===== src/rtl/mips_pkg.sv =====
// Shared MIPS pipeline definitions: control-bundle layout, ALU encodings,
// and opcode/funct constants used by the decode and execute stages.
package mips_pkg;

    localparam int CTL_W = 12;

    // Control bundle bit positions: {RegWrite,RegDst,ALUSrc,Branch,MemWrite,MemtoReg,Jump,Bne,ALUControl[3:0]}
    localparam int CTL_REGWRITE = 11;
    localparam int CTL_REGDST   = 10;
    localparam int CTL_ALUSRC   = 9;
    localparam int CTL_BRANCH   = 8;
    localparam int CTL_MEMWRITE = 7;
    localparam int CTL_MEMTOREG = 6;
    localparam int CTL_JUMP     = 5;
    localparam int CTL_BNE      = 4;
    localparam int CTL_ALU_MSB  = 3;
    localparam int CTL_ALU_LSB  = 0;

    typedef enum logic [3:0] {
        ALU_ADD  = 4'b0000,
        ALU_SUB  = 4'b0001,
        ALU_AND  = 4'b0010,
        ALU_OR   = 4'b0011,
        ALU_XOR  = 4'b0100,
        ALU_NOR  = 4'b0101,
        ALU_SLT  = 4'b0110,
        ALU_SLTU = 4'b0111,
        ALU_SLL  = 4'b1000,
        ALU_SRL  = 4'b1001,
        ALU_SRA  = 4'b1010,
        ALU_SLLV = 4'b1011,
        ALU_SRLV = 4'b1100,
        ALU_SRAV = 4'b1101,
        ALU_LUI  = 4'b1110
    } alu_op_t;

    localparam logic [5:0] OP_RTYPE = 6'h00;
    localparam logic [5:0] OP_J     = 6'h02;
    localparam logic [5:0] OP_JAL   = 6'h03;
    localparam logic [5:0] OP_BEQ   = 6'h04;
    localparam logic [5:0] OP_BNE   = 6'h05;
    localparam logic [5:0] OP_ADDI  = 6'h08;
    localparam logic [5:0] OP_SLTI  = 6'h0A;
    localparam logic [5:0] OP_ANDI  = 6'h0C;
    localparam logic [5:0] OP_ORI   = 6'h0D;
    localparam logic [5:0] OP_LUI   = 6'h0F;
    localparam logic [5:0] OP_LW    = 6'h23;
    localparam logic [5:0] OP_SW    = 6'h2B;

    localparam logic [5:0] FN_SLL = 6'h00;
    localparam logic [5:0] FN_SRL = 6'h02;
    localparam logic [5:0] FN_SRA = 6'h03;
    localparam logic [5:0] FN_ADD = 6'h20;
    localparam logic [5:0] FN_SUB = 6'h22;
    localparam logic [5:0] FN_AND = 6'h24;
    localparam logic [5:0] FN_OR  = 6'h25;
    localparam logic [5:0] FN_XOR = 6'h26;
    localparam logic [5:0] FN_NOR = 6'h27;
    localparam logic [5:0] FN_SLT = 6'h2A;

endpackage


===== src/rtl/load_use_detect.sv =====
// Combinational load-use hazard detector: a load in EX whose destination
// (rt) feeds either source of the instruction currently in ID.
module load_use_detect (
    input  logic       valid_e,
    input  logic       mem_to_reg_e,
    input  logic       valid_d,
    input  logic [4:0] rt_e,
    input  logic [4:0] rs_d,
    input  logic [4:0] rt_d,
    output logic       lu
);

    always_comb begin
        lu = valid_e & mem_to_reg_e & valid_d & (rt_e != '0)
           & ((rt_e == rs_d) | (rt_e == rt_d));
    end

endmodule


===== src/rtl/id_ex_stage.sv =====
// ID/EX pipeline register with load-use bubble insertion, flush/stall
// priority handling and a saturating bubble counter.
module id_ex_stage
    import mips_pkg::*;
#(
    parameter int DW = 32,
    parameter int CW = 16
) (
    input  logic             clk,
    input  logic             reset,
    input  logic [CTL_W-1:0] ctl_d,
    input  logic             valid_d,
    input  logic [DW-1:0]    rd1_d,
    input  logic [DW-1:0]    rd2_d,
    input  logic [DW-1:0]    simm_d,
    input  logic [DW-1:0]    pcp4_d,
    input  logic [4:0]       rs_d,
    input  logic [4:0]       rt_d,
    input  logic [4:0]       rd_d,
    input  logic [4:0]       shamt_d,
    input  logic             stall_e,
    input  logic             flush_e,
    output logic [CTL_W-1:0] ctl_e,
    output logic             valid_e,
    output logic [DW-1:0]    rd1_e,
    output logic [DW-1:0]    rd2_e,
    output logic [DW-1:0]    simm_e,
    output logic [DW-1:0]    pcp4_e,
    output logic [4:0]       rs_e,
    output logic [4:0]       rt_e,
    output logic [4:0]       rd_e,
    output logic [4:0]       shamt_e,
    output logic             stall_fd,
    output logic [CW-1:0]    bubble_cnt
);

    logic lu;

    load_use_detect u_load_use_detect (
        .valid_e      (valid_e),
        .mem_to_reg_e (ctl_e[CTL_MEMTOREG]),
        .valid_d      (valid_d),
        .rt_e         (rt_e),
        .rs_d         (rs_d),
        .rt_d         (rt_d),
        .lu           (lu)
    );

    always_comb begin
        stall_fd = stall_e | (lu & ~flush_e);
    end

    // Datapath fields load even on a bubble; only valid_e/ctl_e carry kill semantics.
    always_ff @(posedge clk or posedge reset) begin
        if (reset) begin
            ctl_e      <= '0;
            valid_e    <= 1'b0;
            rd1_e      <= '0;
            rd2_e      <= '0;
            simm_e     <= '0;
            pcp4_e     <= '0;
            rs_e       <= '0;
            rt_e       <= '0;
            rd_e       <= '0;
            shamt_e    <= '0;
            bubble_cnt <= '0;
        end else if (!stall_e) begin
            rd1_e   <= rd1_d;
            rd2_e   <= rd2_d;
            simm_e  <= simm_d;
            pcp4_e  <= pcp4_d;
            rs_e    <= rs_d;
            rt_e    <= rt_d;
            rd_e    <= rd_d;
            shamt_e <= shamt_d;
            if (flush_e || lu) begin
                valid_e <= 1'b0;
                ctl_e   <= '0;
            end else begin
                valid_e <= valid_d;
                ctl_e   <= valid_d ? ctl_d : '0;
            end
            if (lu && !flush_e && (bubble_cnt != '1))
                bubble_cnt <= bubble_cnt + 1'b1;
        end
    end

endmodule


===== config.mk =====
export PLATFORM = ihp-sg13g2
export DESIGN_NAME = id_ex_stage
export DESIGN_NICKNAME = d
export VERILOG_FILES = /design/src/rtl/mips_pkg.sv /design/src/rtl/load_use_detect.sv /design/src/rtl/id_ex_stage.sv
export SDC_FILE = /design/constraint.sdc
export NUM_CORES = 1
export LEC_CHECK = 0
export BUFFER_PORTS_ARGS = -buffer_cell sg13g2_buf_2
export CAP_MARGIN = 25
export CORE_MARGIN = 22
export CORE_UTILIZATION = 53
export CTS_BUF_LIST = sg13g2_buf_8
export DETAILED_ROUTE_END_ITERATION = 10
export PLACE_DENSITY = 0.88
export SLEW_MARGIN = 40
export SYNTH_ARGS = -nofsm -noshare
export SYNTH_HDL_FRONTEND = slang
export SYNTH_HIERARCHICAL = 1
export SYNTH_SLANG_ARGS = --single-unit

===== constraint.sdc =====
create_clock -name clk -period 11.1 [get_ports clk]
set_clock_uncertainty 0.1 [all_clocks]
set_input_delay 1.665 -clock clk [delete_from_list [all_inputs] [get_ports clk]]
set_output_delay 1.665 -clock clk [all_outputs]
set_load 0.02 [all_outputs]

Yosys cells after proc, flatten, opt, wreduce, memory -nomap -nowiden
Index checks and enable logic that the tools add are counted.
Operators by class
  reduce and logical (&&, ||, !) cells: 6
  add/subtract/negate cells: 1
  bitwise operators: 9
  eq/ne operators: 3
  muxes and demuxes: 3
Operators by type and width (count)
  $mux W12: 2
  $add A16 B1 Y16 const B: 1
  $ne A16 B16 Y1 const B: 1
  $eq A5 B5 Y1: 2
  $and A1 B1 Y1: 5
  $reduce_bool A5 Y1: 1
  $logic_and A1 B1 Y1: 2
  $not A1 Y1: 2
  $or A1 B1 Y1: 2
  $reduce_and A2 Y1: 1
  $logic_not A1 Y1: 1
  $logic_or A1 B1 Y1: 1
  $mux W1: 1
Word-level totals
  output and inout bits: 178
  input bits: 165
  word-level logic and storage cells: 33
  bits in registers: 177

Longest topological paths before layout
Gate-level depths: netlist of the first run.
  word-level depth: 7
  depth in mapped cells: 9
  depth with buffers taken out: 7

By module
The synthesis of the first run kept the hierarchy.
By module, submodules not included
  id_ex_stage: cells an instance 442, times used 1, seq. area each 8671.0 µm², area each 12477.2 µm²
  load_use_detect: cells an instance 18, times used 1, seq. area each 0.0 µm², area each 235.9 µm²

Worst setup path before layout of the first run
OpenSTA, ideal clock, no wires.
  path type: input port to output port
  from: input port rs_d[0]
  to: output port stall_fd
  stages on the path: 6
  arrival time: 2271 ps
  setup slack: 7064 ps
  cell sequence: xor2_1 > nor3_2 > nand3_1 > a21oi_1 > buf_2 > a21o_1
On the way
  longest elaborated chain between the ends: 5
RTL lines
  start: declaration: line id_ex_stage.sv:17  | input logic [4:0] rs_d,
  $eq A5 B5 Y1: line load_use_detect.sv:15  | & ((rt_e == rs_d) | (rt_e == rt_d));
  $or A1 B1 Y1: line load_use_detect.sv:15
  $and A1 B1 Y1: line load_use_detect.sv:15
  net lu: line id_ex_stage.sv:37  | logic lu;
  $and A1 B1 Y1: line id_ex_stage.sv:50  | stall_fd = stall_e | (lu & ~flush_e);
  $or A1 B1 Y1: line id_ex_stage.sv:50
  end: declaration: line id_ex_stage.sv:33  | output logic stall_fd,
The timed path passes the listed nets, and every way through them passes these cells.

Worst setup path in the final report of the first run
Ends and elaborated chain as after synthesis.

==> impl_metrics.prom, run 1 <==
# TYPE chip_impl_metric gauge
chip_impl_metric{name="post_route_cells_drive_above_1_share",unit="%"} 44.4
chip_impl_metric{name="worst_skew_pair_later_pin_latency",unit="ps"} 300
chip_impl_metric{name="postSynthCellCount",unit=""} 460
chip_impl_metric{name="insertedDiodeCount",unit=""} 0
chip_impl_info{name="synth_top_cell_by_area",value="sg13g2_dfrbpq_1"} 1
chip_impl_metric{name="fanout_violations",unit=""} 1
chip_impl_metric{name="detail_route.drc_violations",unit=""} 0
chip_impl_metric{name="grt_remaining_overflow",unit=""} 0
chip_impl_metric{name="drt_iter0_drc",unit=""} 219
chip_impl_metric{name="post_drt_via_cell_ratio",unit=""} 5.72
chip_impl_metric{name="ctsHtreeMaxLevel",unit=""} 5
chip_impl_metric{name="cts-buffers-inserted",unit=""} 49
chip_impl_metric{name="drt-wirelength-per-cell",unit="um"} 35.4
chip_impl_info{name="violations_in_the_final_reports",value="fanout limit"} 1
chip_impl_metric{name="top_level_ports",unit=""} 343
chip_impl_metric{name="cp_max_fo",unit=""} 7
chip_impl_metric{name="hold_viol",unit=""} 0
chip_impl_metric{name="core_region_area",unit="um2"} 23400
chip_impl_metric{name="gr-usage-all-layers",unit="%"} 10.5
chip_impl_info{name="clk_root_buffer_cell",value="sg13g2_buf_8"} 1
chip_impl_metric{name="sequential_cell_area",unit="um2"} 8670
chip_impl_metric{name="metal3_wirelength",unit="um"} 14400
chip_impl_metric{name="power.static_leakage",unit="nW"} 543
chip_impl_metric{name="numPortBuffers",unit=""} 342
chip_impl_metric{name="floorplan.die.width",unit="um"} 199
chip_impl_metric{name="routedLengthmetal2",unit="um"} 17000
chip_impl_metric{name="grt_first_pass_wirelength",unit="um"} 45300
chip_impl_metric{name="grt_pass1_vias",unit=""} 5625
chip_impl_metric{name="holdPathStages",unit=""} 2
chip_impl_metric{name="route.vias.total",unit=""} 5140
chip_impl_metric{name="syn_nets",unit=""} 625
chip_impl_info{name="timing.setup.critical_path_class",value="in -> out"} 1
chip_impl_metric{name="syn_avg_cell_area",unit="um2"} 27.6
chip_impl_metric{name="max_cap_violations",unit=""} 0
chip_impl_metric{name="rows",unit=""} 40
chip_impl_metric{name="antenna_violations_before_repair",unit=""} 0
chip_impl_metric{name="cts_max_path_buffers",unit=""} 3
chip_impl_metric{name="multi_input_comb_area",unit="um2"} 3750
chip_impl_metric{name="synth.yosys.seq_area_share",unit="%"} 68.2
chip_impl_metric{name="mapped_cell_area",unit="um2"} 12700
chip_impl_metric{name="synth_largest_type_area_fraction",unit="%"} 68.2
chip_impl_metric{name="first_pass_iters",unit=""} 4
chip_impl_metric{name="vdd_ir_drop_max",unit="V"} 0.00138
chip_impl_metric{name="final.setup.tns",unit="ps"} 0
chip_impl_metric{name="achievable-frequency",unit="MHz"} 226
chip_impl_info{name="crit_path_start_kind",value="primary input"} 1
chip_impl_metric{name="starting_density_of_the_core",unit="%"} 54.4
chip_impl_metric{name="gp_congestion",unit=""} 0.642
chip_impl_metric{name="number_of_nets_still_failing_antenna_checks_after_routing",unit=""} 0
chip_impl_metric{name="reg2reg_depth",unit=""} 7
chip_impl_metric{name="final_net_count",unit=""} 1051
chip_impl_metric{name="postSynthRegisterBits",unit=""} 177
chip_impl_metric{name="layout-area-overhead-vs-synth",unit="%"} 35.9
chip_impl_metric{name="power.density_cell_area",unit="nW/um2"} 93.2
chip_impl_metric{name="fillerInstances",unit=""} 886
chip_impl_metric{name="fin_hold_ws",unit="ps"} 199
chip_impl_metric{name="dp_hpwl",unit="um"} 25900
chip_impl_metric{name="clk_transition_reported_paths",unit="ps"} 30
chip_impl_metric{name="cts.sinks",unit=""} 177
chip_impl_info{name="status",value="finished with violations"} 1
chip_impl_metric{name="number_of_buffers_added_to_fix_hold_violations_after_cts",unit=""} 0
chip_impl_metric{name="timing.max_slew.rel_slack",unit="%"} 86.5
chip_impl_metric{name="dieArea",unit="um2"} 39600
chip_impl_info{name="final_cell_mix",value="sg13g2_buf_2, sg13g2_dfrbpq_1, sg13g2_mux2_1, sg13g2_buf_1, sg13g2_buf_8"} 1
chip_impl_metric{name="critPathRequiredTime",unit="ps"} 9340
chip_impl_metric{name="synth.lib_cells_used.distinct",unit=""} 26
chip_impl_metric{name="tightestPinTransition",unit="ps"} 338
chip_impl_metric{name="detailroute.wirelength.metal4",unit="um"} 458
chip_impl_metric{name="finalSetupViolations",unit=""} 0
chip_impl_metric{name="cts_post_setup_buffers_inserted",unit=""} 0
chip_impl_metric{name="final.period_utilization",unit="%"} 39.9
chip_impl_info{name="layout.cells.most_common",value="sg13g2_buf_2"} 1
chip_impl_info{name="cts_tree",value="done"} 1
chip_impl_metric{name="dieHeight",unit="um"} 199
chip_impl_info{name="rsz0062_at_grt",value="false"} 1
chip_impl_metric{name="cells_resized_by_post_cts_repair",unit=""} 0
chip_impl_metric{name="finalWirelength",unit="um"} 31800
chip_impl_info{name="ys_top_cells_by_area",value="sg13g2_dfrbpq_1, sg13g2_mux2_1, sg13g2_a22oi_1, sg13g2_xor2_1, sg13g2_inv_1"} 1
chip_impl_info{name="holdCritPathClass",value="reg -> reg"} 1
chip_impl_metric{name="finalMaxSlewViolations",unit=""} 0
chip_impl_metric{name="crit_arrival",unit="ps"} 2660
chip_impl_metric{name="grt_max_degree",unit=""} 17
chip_impl_metric{name="taps",unit=""} 0
chip_impl_metric{name="ys_warn_count",unit=""} 4
chip_impl_info{name="timing.critical_path.to_type",value="output pin"} 1
chip_impl_metric{name="final.min_clock_period",unit="ps"} 4420
[power by group]
group | internal (mW) | switching, mW | total, mW
Combinational | 0.0794 | 0.0843 | 0.164
Clock | 0.327 | 0.186 | 0.513
Sequential | 0.912 | 0.0213 | 0.933
[critical path, stage by stage]
cell and delay (ps):
sg13g2_buf_2 70, sg13g2_xor2_1 110, sg13g2_nor3_2 100, sg13g2_nand3_1 120, sg13g2_a21oi_1 310, sg13g2_a21o_1 190, sg13g2_buf_2 100
[layout make-up]
class | count | area share, %
sequential | 177 | 50.2
clock inverter | 15 | 0.473
timing repair buffer | 398 | 20.3
clock buffer | 49 | 6.69
inverter | 20 | 0.630
multi-input combinational | 240 | 21.7
[registers in the layout, summed over array words and instances, names as in the netlist, 5 cells and up]
register,flops
pcp4_e,32
rd1_e,32
rd2_e,32
simm_e,32
bubble_cnt,16
ctl_e,12
rd_e,5
rs_e,5
rt_e,5
shamt_e,5
[worst paths after layout]
path                                from             end  slack, ps
max in group asynchronous          reset       pcp4_e[5]       8140
hold / removal             bubble_cnt[3]   bubble_cnt[3]        200
setup / recovery                 rs_d[0]        stall_fd       6680
setup reg to reg                 rt_e[4]  bubble_cnt[12]       9240
min in group asynchronous          reset        ctl_e[2]       1600
hold reg to reg            bubble_cnt[3]   bubble_cnt[3]        200
[through the flow]
stage / setup WS [ps] / cells / instance area (um2) / total power [mW] / utilization [%]
3_5_place_dp: 6700 / 835 / 16000 / 1.10 / 68.6
6_report: 6680 / 899 / 17300 / 1.61 / 73.9
5_1_grt: 6590 / 899 / 17300 / 1.65 / 73.9
4_1_cts: 6700 / 899 / 17300 / 1.61 / 73.9
3_3_place_gp: 6710 / 835 / 16000 / 1.10 / 68.6
2_1_floorplan: 6120 / 460 / 12700 / 1.03 / -
[routing by layer]
metal	share of wire (%)	global-route usage, %	vias up
Metal1	-	-	2629
Metal2	53	26.0	2436
Metal3	45	16.7	75
Metal4	1.4	0.249	0
Metal5	0	0	-
[cells in the mapped netlist]
master,n
sg13g2_dfrbpq_1,177
sg13g2_buf_1,12
sg13g2_o21ai_1,2
sg13g2_nor2_2,1
sg13g2_nand3_1,5
sg13g2_nand2b_1,2
sg13g2_nand2_1,5
sg13g2_inv_1,20
sg13g2_nor4_1,1
sg13g2_and2_1,7
sg13g2_and3_1,1
sg13g2_mux2_1,153
sg13g2_and4_1,2
sg13g2_nor4_2,3
sg13g2_nor2_1,5
sg13g2_xnor2_1,6
sg13g2_nor3_1,5
sg13g2_a21oi_1,9
sg13g2_xor2_1,8
sg13g2_a22oi_1,12
sg13g2_nor2b_1,1
sg13g2_a21o_1,4
sg13g2_buf_2,11
sg13g2_nand2_2,1
sg13g2_nand4_1,4
sg13g2_nor3_2,3
[logic make-up (layout without fill, tap and decap cells)]
logic type / after synthesis / in the layout / share of synthesized area [%]
mux: 153 / 153 / 21.8
simple gates: 46 / 46 / 3.82
buf+inv: 43 / 482 / 2.33
compound gates: 27 / 27 / 2.21
xor+xnor: 14 / 14 / 1.60
flops: 177 / 177 / 68.2
Note: power is estimated with default switching activity, not from simulation.
==> inputs of run 2 (changes only) <==
- CORE_UTILIZATION: 53 -> 49
- PLACE_DENSITY: 0.88 -> 0.82
- clock period: 11.1 -> 4.6 ns (I/O delays scaled with it)
==> impl_metrics.prom, run 2 (synthesis gave the netlist of run 1 again) <==
# TYPE chip_impl_metric gauge
chip_impl_metric{name="final_core_util",unit="%"} 67.6
chip_impl_metric{name="power_switching",unit="mW"} 0.691
chip_impl_metric{name="dieArea",unit="um2"} 42100
chip_impl_metric{name="detailed_place.area",unit="um2"} 16000
chip_impl_metric{name="vdd_ir_drop_max",unit="V"} 0.00335
chip_impl_metric{name="hold_viol",unit=""} 0
chip_impl_metric{name="fillerInstances",unit=""} 1111
chip_impl_metric{name="final.min_clock_period",unit="ps"} 2410
chip_impl_info{name="final_cell_mix",value="sg13g2_buf_2, sg13g2_dfrbpq_1, sg13g2_mux2_1, sg13g2_buf_1, sg13g2_buf_8"} 1
chip_impl_info{name="holdCritPathClass",value="reg -> reg"} 1
chip_impl_metric{name="antenna_violations_before_repair",unit=""} 0
chip_impl_metric{name="sequential_cell_area",unit="um2"} 8670
chip_impl_metric{name="core_region_area",unit="um2"} 25500
chip_impl_metric{name="cp_max_fo",unit=""} 7
chip_impl_metric{name="route.vias.total",unit=""} 5108
chip_impl_metric{name="max_cap_violations",unit=""} 0
chip_impl_metric{name="first_pass_iters",unit=""} 4
chip_impl_metric{name="achievable-frequency",unit="MHz"} 416
chip_impl_metric{name="clk_transition_reported_paths",unit="ps"} 20
chip_impl_metric{name="finalSetupViolations",unit=""} 0
chip_impl_metric{name="post_route_cells_drive_above_1_share",unit="%"} 44.4
chip_impl_metric{name="taps",unit=""} 0
chip_impl_metric{name="power.share.combinational",unit="%"} 10.1
chip_impl_metric{name="rows",unit=""} 42
chip_impl_metric{name="crit_arrival",unit="ps"} 1620
chip_impl_metric{name="grt_remaining_overflow",unit=""} 0
chip_impl_metric{name="metal3_wirelength",unit="um"} 14400
chip_impl_metric{name="finalMaxSlewViolations",unit=""} 0
chip_impl_metric{name="cts.sinks",unit=""} 177
chip_impl_metric{name="grt_first_pass_wirelength",unit="um"} 46100
chip_impl_metric{name="power.density_cell_area",unit="nW/um2"} 224
chip_impl_info{name="clk_root_buffer_cell",value="sg13g2_buf_8"} 1
chip_impl_metric{name="gp_congestion",unit=""} 0.624
chip_impl_metric{name="routedLengthmetal2",unit="um"} 17000
chip_impl_metric{name="layout-area-overhead-vs-synth",unit="%"} 35.8
chip_impl_metric{name="place_ws",unit="ps"} 2100
chip_impl_metric{name="post_drt_via_cell_ratio",unit=""} 5.69
chip_impl_metric{name="final.setup.tns",unit="ps"} 0
chip_impl_metric{name="final.setup.worst_slack",unit="ps"} 2190
chip_impl_metric{name="final.period_utilization",unit="%"} 52.3
chip_impl_metric{name="multi_input_comb_area",unit="um2"} 3750
chip_impl_metric{name="finalWirelength",unit="um"} 31900
chip_impl_metric{name="finish.instance_area",unit="um2"} 17300
chip_impl_metric{name="critPathRequiredTime",unit="ps"} 3810
chip_impl_metric{name="grt_pass1_vias",unit=""} 5715
chip_impl_metric{name="power.share.sequential",unit="%"} 58.1
chip_impl_metric{name="worst_skew_pair_later_pin_latency",unit="ps"} 300
chip_impl_metric{name="top_level_ports",unit=""} 343
chip_impl_metric{name="numPortBuffers",unit=""} 342
chip_impl_metric{name="power.clock.fraction",unit="%"} 31.7
chip_impl_info{name="rsz0062_at_grt",value="false"} 1
chip_impl_metric{name="cells_resized_by_post_cts_repair",unit=""} 0
chip_impl_metric{name="cts_max_path_buffers",unit=""} 3
chip_impl_info{name="crit_path_start_kind",value="primary input"} 1
chip_impl_info{name="layout.cells.most_common",value="sg13g2_buf_2"} 1
chip_impl_info{name="status",value="finished with violations"} 1
chip_impl_metric{name="floorplan.die.width",unit="um"} 205
chip_impl_metric{name="power.static_leakage",unit="nW"} 665
chip_impl_metric{name="detailroute.wirelength.metal4",unit="um"} 555
chip_impl_metric{name="grt_max_degree",unit=""} 17
chip_impl_metric{name="fanout_violations",unit=""} 1
chip_impl_metric{name="drt-wirelength-per-cell",unit="um"} 35.6
chip_impl_metric{name="power.total",unit="mW"} 3.87
chip_impl_metric{name="cts-buffers-inserted",unit=""} 49
chip_impl_info{name="cts_tree",value="done"} 1
chip_impl_metric{name="starting_density_of_the_core",unit="%"} 49.8
chip_impl_metric{name="dp_hpwl",unit="um"} 26500
chip_impl_metric{name="number_of_buffers_added_to_fix_hold_violations_after_cts",unit=""} 0
chip_impl_metric{name="drt_iter0_drc",unit=""} 289
chip_impl_info{name="timing.setup.critical_path_class",value="in -> out"} 1
chip_impl_metric{name="p_int",unit="mW"} 3.18
chip_impl_info{name="timing.critical_path.to_type",value="output pin"} 1
chip_impl_metric{name="number_of_nets_still_failing_antenna_checks_after_routing",unit=""} 0
chip_impl_metric{name="p_sw_share",unit="%"} 17.8
chip_impl_metric{name="gr-usage-all-layers",unit="%"} 9.92
chip_impl_metric{name="ctsHtreeMaxLevel",unit=""} 5
chip_impl_metric{name="timing.max_slew.rel_slack",unit="%"} 84.1
chip_impl_metric{name="insertedDiodeCount",unit=""} 0
chip_impl_metric{name="dieHeight",unit="um"} 205
chip_impl_metric{name="final_net_count",unit=""} 1050
chip_impl_metric{name="detail_route.drc_violations",unit=""} 0
chip_impl_metric{name="tightestPinTransition",unit="ps"} 400
chip_impl_metric{name="cts_post_setup_buffers_inserted",unit=""} 0
chip_impl_info{name="violations_in_the_final_reports",value="fanout limit"} 1
## run 2: cell count changes in the layout (fill, tap and decap cells not counted)
| cell | previous run | this run |
|---|---|---|
| sg13g2_buf_1 | 56 | 55 |
## run 2: worst max-delay path, cell delays in order
cell and delay (ps):
sg13g2_buf_2 70, sg13g2_xor2_1 110, sg13g2_nor3_2 110, sg13g2_nand3_1 100
sg13g2_a21oi_1 260, sg13g2_a21o_1 180, sg13g2_buf_2 110
## run 2: through the flow
stage	instances	hold slack, ps
floorplan	460	231
global placement	834	195
detailed placement	834	198
CTS	898	205
global route	898	223
finish	898	203
## run 2: cell type report
class,count,share of cell area (%)
repair buffers,397,20.3
clock buffers,49,6.69
multi-input cells,240,21.7
flip-flops and latches,177,50.2
clock inverters,15,0.473
inverters,20,0.631
## run 2: power groups by stage
stage               clock (mW)  combinational (mW)  sequential (mW)
finish                    1.23               0.392             2.25
CTS                       1.24               0.395             2.25
floorplan                    0               0.125             2.35
detailed placement           0               0.395             2.26
global placement             0               0.386             2.26
global route              1.30               0.416             2.26
## run 2: routing by layer
metal	part of all wire (%)	global-route usage, %	up-vias
Metal4	1.7	0	0
Metal2	53	24.8	2415
Metal3	45	15.9	63
Metal5	0	0	-
Metal1	-	-	2630
## run 2: path summary, 6_finish.rpt
check,startpoint,endpoint,slack (ps),cells past startpoint
min reg2reg,bubble_cnt[5],bubble_cnt[5],200,2
max reg2reg,rt_e[4],bubble_cnt[12],2820,7
min,bubble_cnt[5],bubble_cnt[5],200,2
max,rs_d[0],stall_fd,2190,7
max in group asynchronous,reset,pcp4_e[25],2710,6
min in group asynchronous,reset,pcp4_e[12],690,2
==> inputs of run 3 (changes only) <==
- ABC_AREA: default -> 1
- CORE_UTILIZATION: 49 -> 44
- PLACE_DENSITY: 0.82 -> 0.78
- clock period: 4.6 -> 2.2 ns (I/O delays scaled with it)
==> impl_metrics.prom, run 3 <==
# TYPE chip_impl_metric gauge
chip_impl_metric{name="fanout_violations",unit=""} 1
chip_impl_metric{name="dp_hpwl",unit="um"} 25200
chip_impl_metric{name="place_ws",unit="ps"} 208
chip_impl_info{name="synth_flop_cell",value="sg13g2_dfrbpq_1"} 1
chip_impl_metric{name="starting_density_of_the_core",unit="%"} 45.2
chip_impl_metric{name="finalMaxSlewViolations",unit=""} 0
chip_impl_metric{name="postSynthRegisterBits",unit=""} 177
chip_impl_metric{name="synth.lib_cells_used.distinct",unit=""} 23
chip_impl_metric{name="number_of_nets_still_failing_antenna_checks_after_routing",unit=""} 0
chip_impl_metric{name="fillerInstances",unit=""} 1347
chip_impl_metric{name="drt-wirelength-per-cell",unit="um"} 32.3
chip_impl_metric{name="drt_iter0_drc",unit=""} 174
chip_impl_info{name="layout.cells.most_common",value="sg13g2_buf_2"} 1
chip_impl_metric{name="simple_gate_share_of_the_synthesized_area",unit="%"} 4.27
chip_impl_info{name="clk_root_buffer_cell",value="sg13g2_buf_8"} 1
chip_impl_metric{name="top_level_ports",unit=""} 343
chip_impl_metric{name="ctsHtreeMaxLevel",unit=""} 5
chip_impl_info{name="rsz0062_at_grt",value="false"} 1
chip_impl_info{name="final_cell_mix",value="sg13g2_buf_2, sg13g2_dfrbpq_1, sg13g2_mux2_1, sg13g2_buf_1, sg13g2_buf_8"} 1
chip_impl_metric{name="syn_avg_cell_area",unit="um2"} 26.2
chip_impl_info{name="holdCritPathClass",value="in -> reg"} 1
chip_impl_metric{name="power.density_cell_area",unit="nW/um2"} 464
chip_impl_metric{name="mapped_cell_area",unit="um2"} 12800
chip_impl_metric{name="number_of_buffers_added_to_fix_hold_violations_after_cts",unit=""} 0
chip_impl_metric{name="crit_arrival",unit="ps"} 2030
chip_impl_metric{name="gr-usage-all-layers",unit="%"} 8.59
chip_impl_info{name="timing.critical_path.to_type",value="flop"} 1
chip_impl_metric{name="timing.max_slew.rel_slack",unit="%"} 91.0
chip_impl_metric{name="clk_transition_reported_paths",unit="ps"} 30
chip_impl_metric{name="final_net_count",unit=""} 1088
chip_impl_metric{name="dieArea",unit="um2"} 46100
chip_impl_metric{name="cts.sinks",unit=""} 177
chip_impl_info{name="status",value="finished with violations"} 1
chip_impl_metric{name="dieHeight",unit="um"} 215
chip_impl_metric{name="worst_skew_pair_later_pin_latency",unit="ps"} 300
chip_impl_metric{name="vdd_ir_drop_max",unit="V"} 0.00789
chip_impl_metric{name="grt_first_pass_wirelength",unit="um"} 43000
chip_impl_metric{name="gp_congestion",unit=""} 0.619
chip_impl_metric{name="multiplexer_share_of_the_synthesized_area",unit="%"} 20.9
chip_impl_metric{name="postSynthCellCount",unit=""} 490
chip_impl_metric{name="critPathRequiredTime",unit="ps"} 2270
chip_impl_metric{name="ys_warn_count",unit=""} 4
chip_impl_metric{name="max_cap_violations",unit=""} 0
chip_impl_metric{name="final.setup.tns",unit="ps"} 0
chip_impl_metric{name="hold_viol",unit=""} 0
chip_impl_metric{name="cts_max_path_buffers",unit=""} 3
chip_impl_info{name="crit_path_start_kind",value="flop"} 1
chip_impl_metric{name="final.period_utilization",unit="%"} 88.9
chip_impl_metric{name="fin_hold_ws",unit="ps"} 101
chip_impl_metric{name="syn_nets",unit=""} 655
chip_impl_metric{name="detail_route.drc_violations",unit=""} 0
chip_impl_metric{name="cp_max_fo",unit=""} 8
chip_impl_metric{name="power.static_leakage",unit="nW"} 830
chip_impl_metric{name="synth.yosys.seq_area_share",unit="%"} 67.6
chip_impl_metric{name="achievable-frequency",unit="MHz"} 511
chip_impl_metric{name="finalSetupViolations",unit=""} 0
chip_impl_metric{name="grt_remaining_overflow",unit=""} 0
chip_impl_metric{name="first_pass_iters",unit=""} 4
chip_impl_info{name="violations_in_the_final_reports",value="fanout limit"} 1
chip_impl_metric{name="floorplan.die.width",unit="um"} 215
chip_impl_metric{name="cells_resized_by_post_cts_repair",unit=""} 0
chip_impl_metric{name="fraction_of_the_mapped_netlist_area_in_compound_gates",unit="%"} 2.26
chip_impl_metric{name="synth_largest_type_area_fraction",unit="%"} 67.6
chip_impl_metric{name="final.setup.worst_slack",unit="ps"} 244
chip_impl_info{name="cts_tree",value="done"} 1
chip_impl_metric{name="final.min_clock_period",unit="ps"} 1960
chip_impl_metric{name="final_core_util",unit="%"} 61.5
chip_impl_metric{name="layout-area-overhead-vs-synth",unit="%"} 35.9
chip_impl_metric{name="grt_pass1_vias",unit=""} 5595
chip_impl_metric{name="numPortBuffers",unit=""} 342
chip_impl_metric{name="post_route_cells_drive_above_1_share",unit="%"} 43.6
chip_impl_info{name="ranking_of_synthesized_cells_by_instance_count",value="sg13g2_dfrbpq_1, sg13g2_mux2_1, sg13g2_o21ai_1"} 1
chip_impl_info{name="dominant_combinational_cell_family_by_area_after_synthesis",value="multiplexers"} 1
chip_impl_metric{name="finalWirelength",unit="um"} 30200
chip_impl_info{name="ys_top_cells_by_area",value="sg13g2_dfrbpq_1, sg13g2_mux2_1, sg13g2_o21ai_1, sg13g2_nand2_1, sg13g2_xnor2_1"} 1
chip_impl_metric{name="route.vias.total",unit=""} 5037
chip_impl_metric{name="rows",unit=""} 44
chip_impl_metric{name="synth-xor-area-share",unit="%"} 2.04
chip_impl_metric{name="core_region_area",unit="um2"} 28300
chip_impl_info{name="synth.most_common_cell",value="sg13g2_dfrbpq_1"} 1
chip_impl_metric{name="grt_max_degree",unit=""} 17
chip_impl_metric{name="tightestPinTransition",unit="ps"} 226
chip_impl_metric{name="cts-buffers-inserted",unit=""} 49
chip_impl_metric{name="antenna_violations_before_repair",unit=""} 0
chip_impl_info{name="synth_top_cell_by_area",value="sg13g2_dfrbpq_1"} 1
chip_impl_info{name="timing.setup.critical_path_class",value="reg -> reg"} 1
chip_impl_metric{name="insertedDiodeCount",unit=""} 0
chip_impl_metric{name="taps",unit=""} 0
chip_impl_metric{name="post_drt_via_cell_ratio",unit=""} 5.38
[run 3: cell count changes in the layout (fill, tap and decap cells not counted), sizes merged, moves of 5 or more]
| cell | change |
|---|---|
| nand2 | +25 |
| buf | +8 |
| a22oi | -12 |
| inv | +8 |
| a21oi | -5 |
| mux2 | -5 |
| xnor2 | +7 |
| nor2 | +5 |
| o21ai | +26 |
| and2 | -7 |
[run 3: through the flow]
step	total power [mW]	std cells	instance area, um2
floorplan	5.15	490	12800
global route	8.35	936	17400
finish	8.09	936	17400
detailed placement	5.55	871	16200
CTS	8.14	935	17400
global placement	5.54	871	16200
[run 3: routing by layer]
metal	GRT usage, %	vias to the layer above	wire length (um)
Metal5	0	-	0
Metal3	14.9	30	15000
Metal2	19.9	2303	15100
Metal1	-	2704	-
Metal4	0	0	119
[run 3: critical path, cell delays in order (launching register included)]
cell and delay [ps]:
sg13g2_dfrbpq_1 230, sg13g2_nand2_2 90, sg13g2_nor3_2 140, sg13g2_nand4_1 190, sg13g2_nor3_2 160, sg13g2_nand3_1 210
sg13g2_nand2b_1 130, sg13g2_o21ai_1 110, sg13g2_buf_1 140, sg13g2_buf_1 180, sg13g2_nand2_1 100, sg13g2_o21ai_1 50
[run 3: what timing repair did]
| item | 4_1_cts | 5_1_grt |
|---|---|---|
| setup buffers | 0 | 1 |
| hold endpoints to repair | 0 | 0 |
| setup endpoints to repair | 0 | 8 |
[run 3: kinds of logic (layout without fill, tap and decap cells)]
family                    count (synthesis)  count (layout)
DFF                                     177             177
muxes                                   148             148
and+or+nand+nor                          64              64
AOI/OAI and AO/OA                        32              32
buffers and inverters                    51             497
xor gates and xnor gates                 18              18
[run 3: final cells by class]
cell class / count / area, um2 / share of cell area (%)
Multi-Input combinational cell: 262 / 3780 / 21.7
Sequential cell: 177 / 8670 / 49.8
Clock buffer: 49 / 1160 / 6.63
Inverter: 28 / 161 / 0.927
Clock inverter: 15 / 81.6 / 0.469
Timing Repair Buffer: 405 / 3570 / 20.5
[run 3: power breakdown]
part           switching, mW  internal, mW  total (mW)
Combinational          0.421         0.404       0.825
Clock                  0.916          1.65        2.57
Sequential            0.0946          4.60        4.69
Total                   1.43          6.65        8.09
[run 3: path summary, 6_finish.rpt]
path                               start  depth (start not counted)  slack, ps            end
setup / recovery           bubble_cnt[0]                         11        240  bubble_cnt[9]
hold / removal                  ctl_d[8]                          3        100       ctl_e[8]
setup reg to reg           bubble_cnt[0]                         11        240  bubble_cnt[9]
hold reg to reg                 ctl_e[2]                          2        190       ctl_e[2]
max in group asynchronous          reset                          5       1220      rd2_e[25]
min in group asynchronous          reset                          3        320     pcp4_e[18]
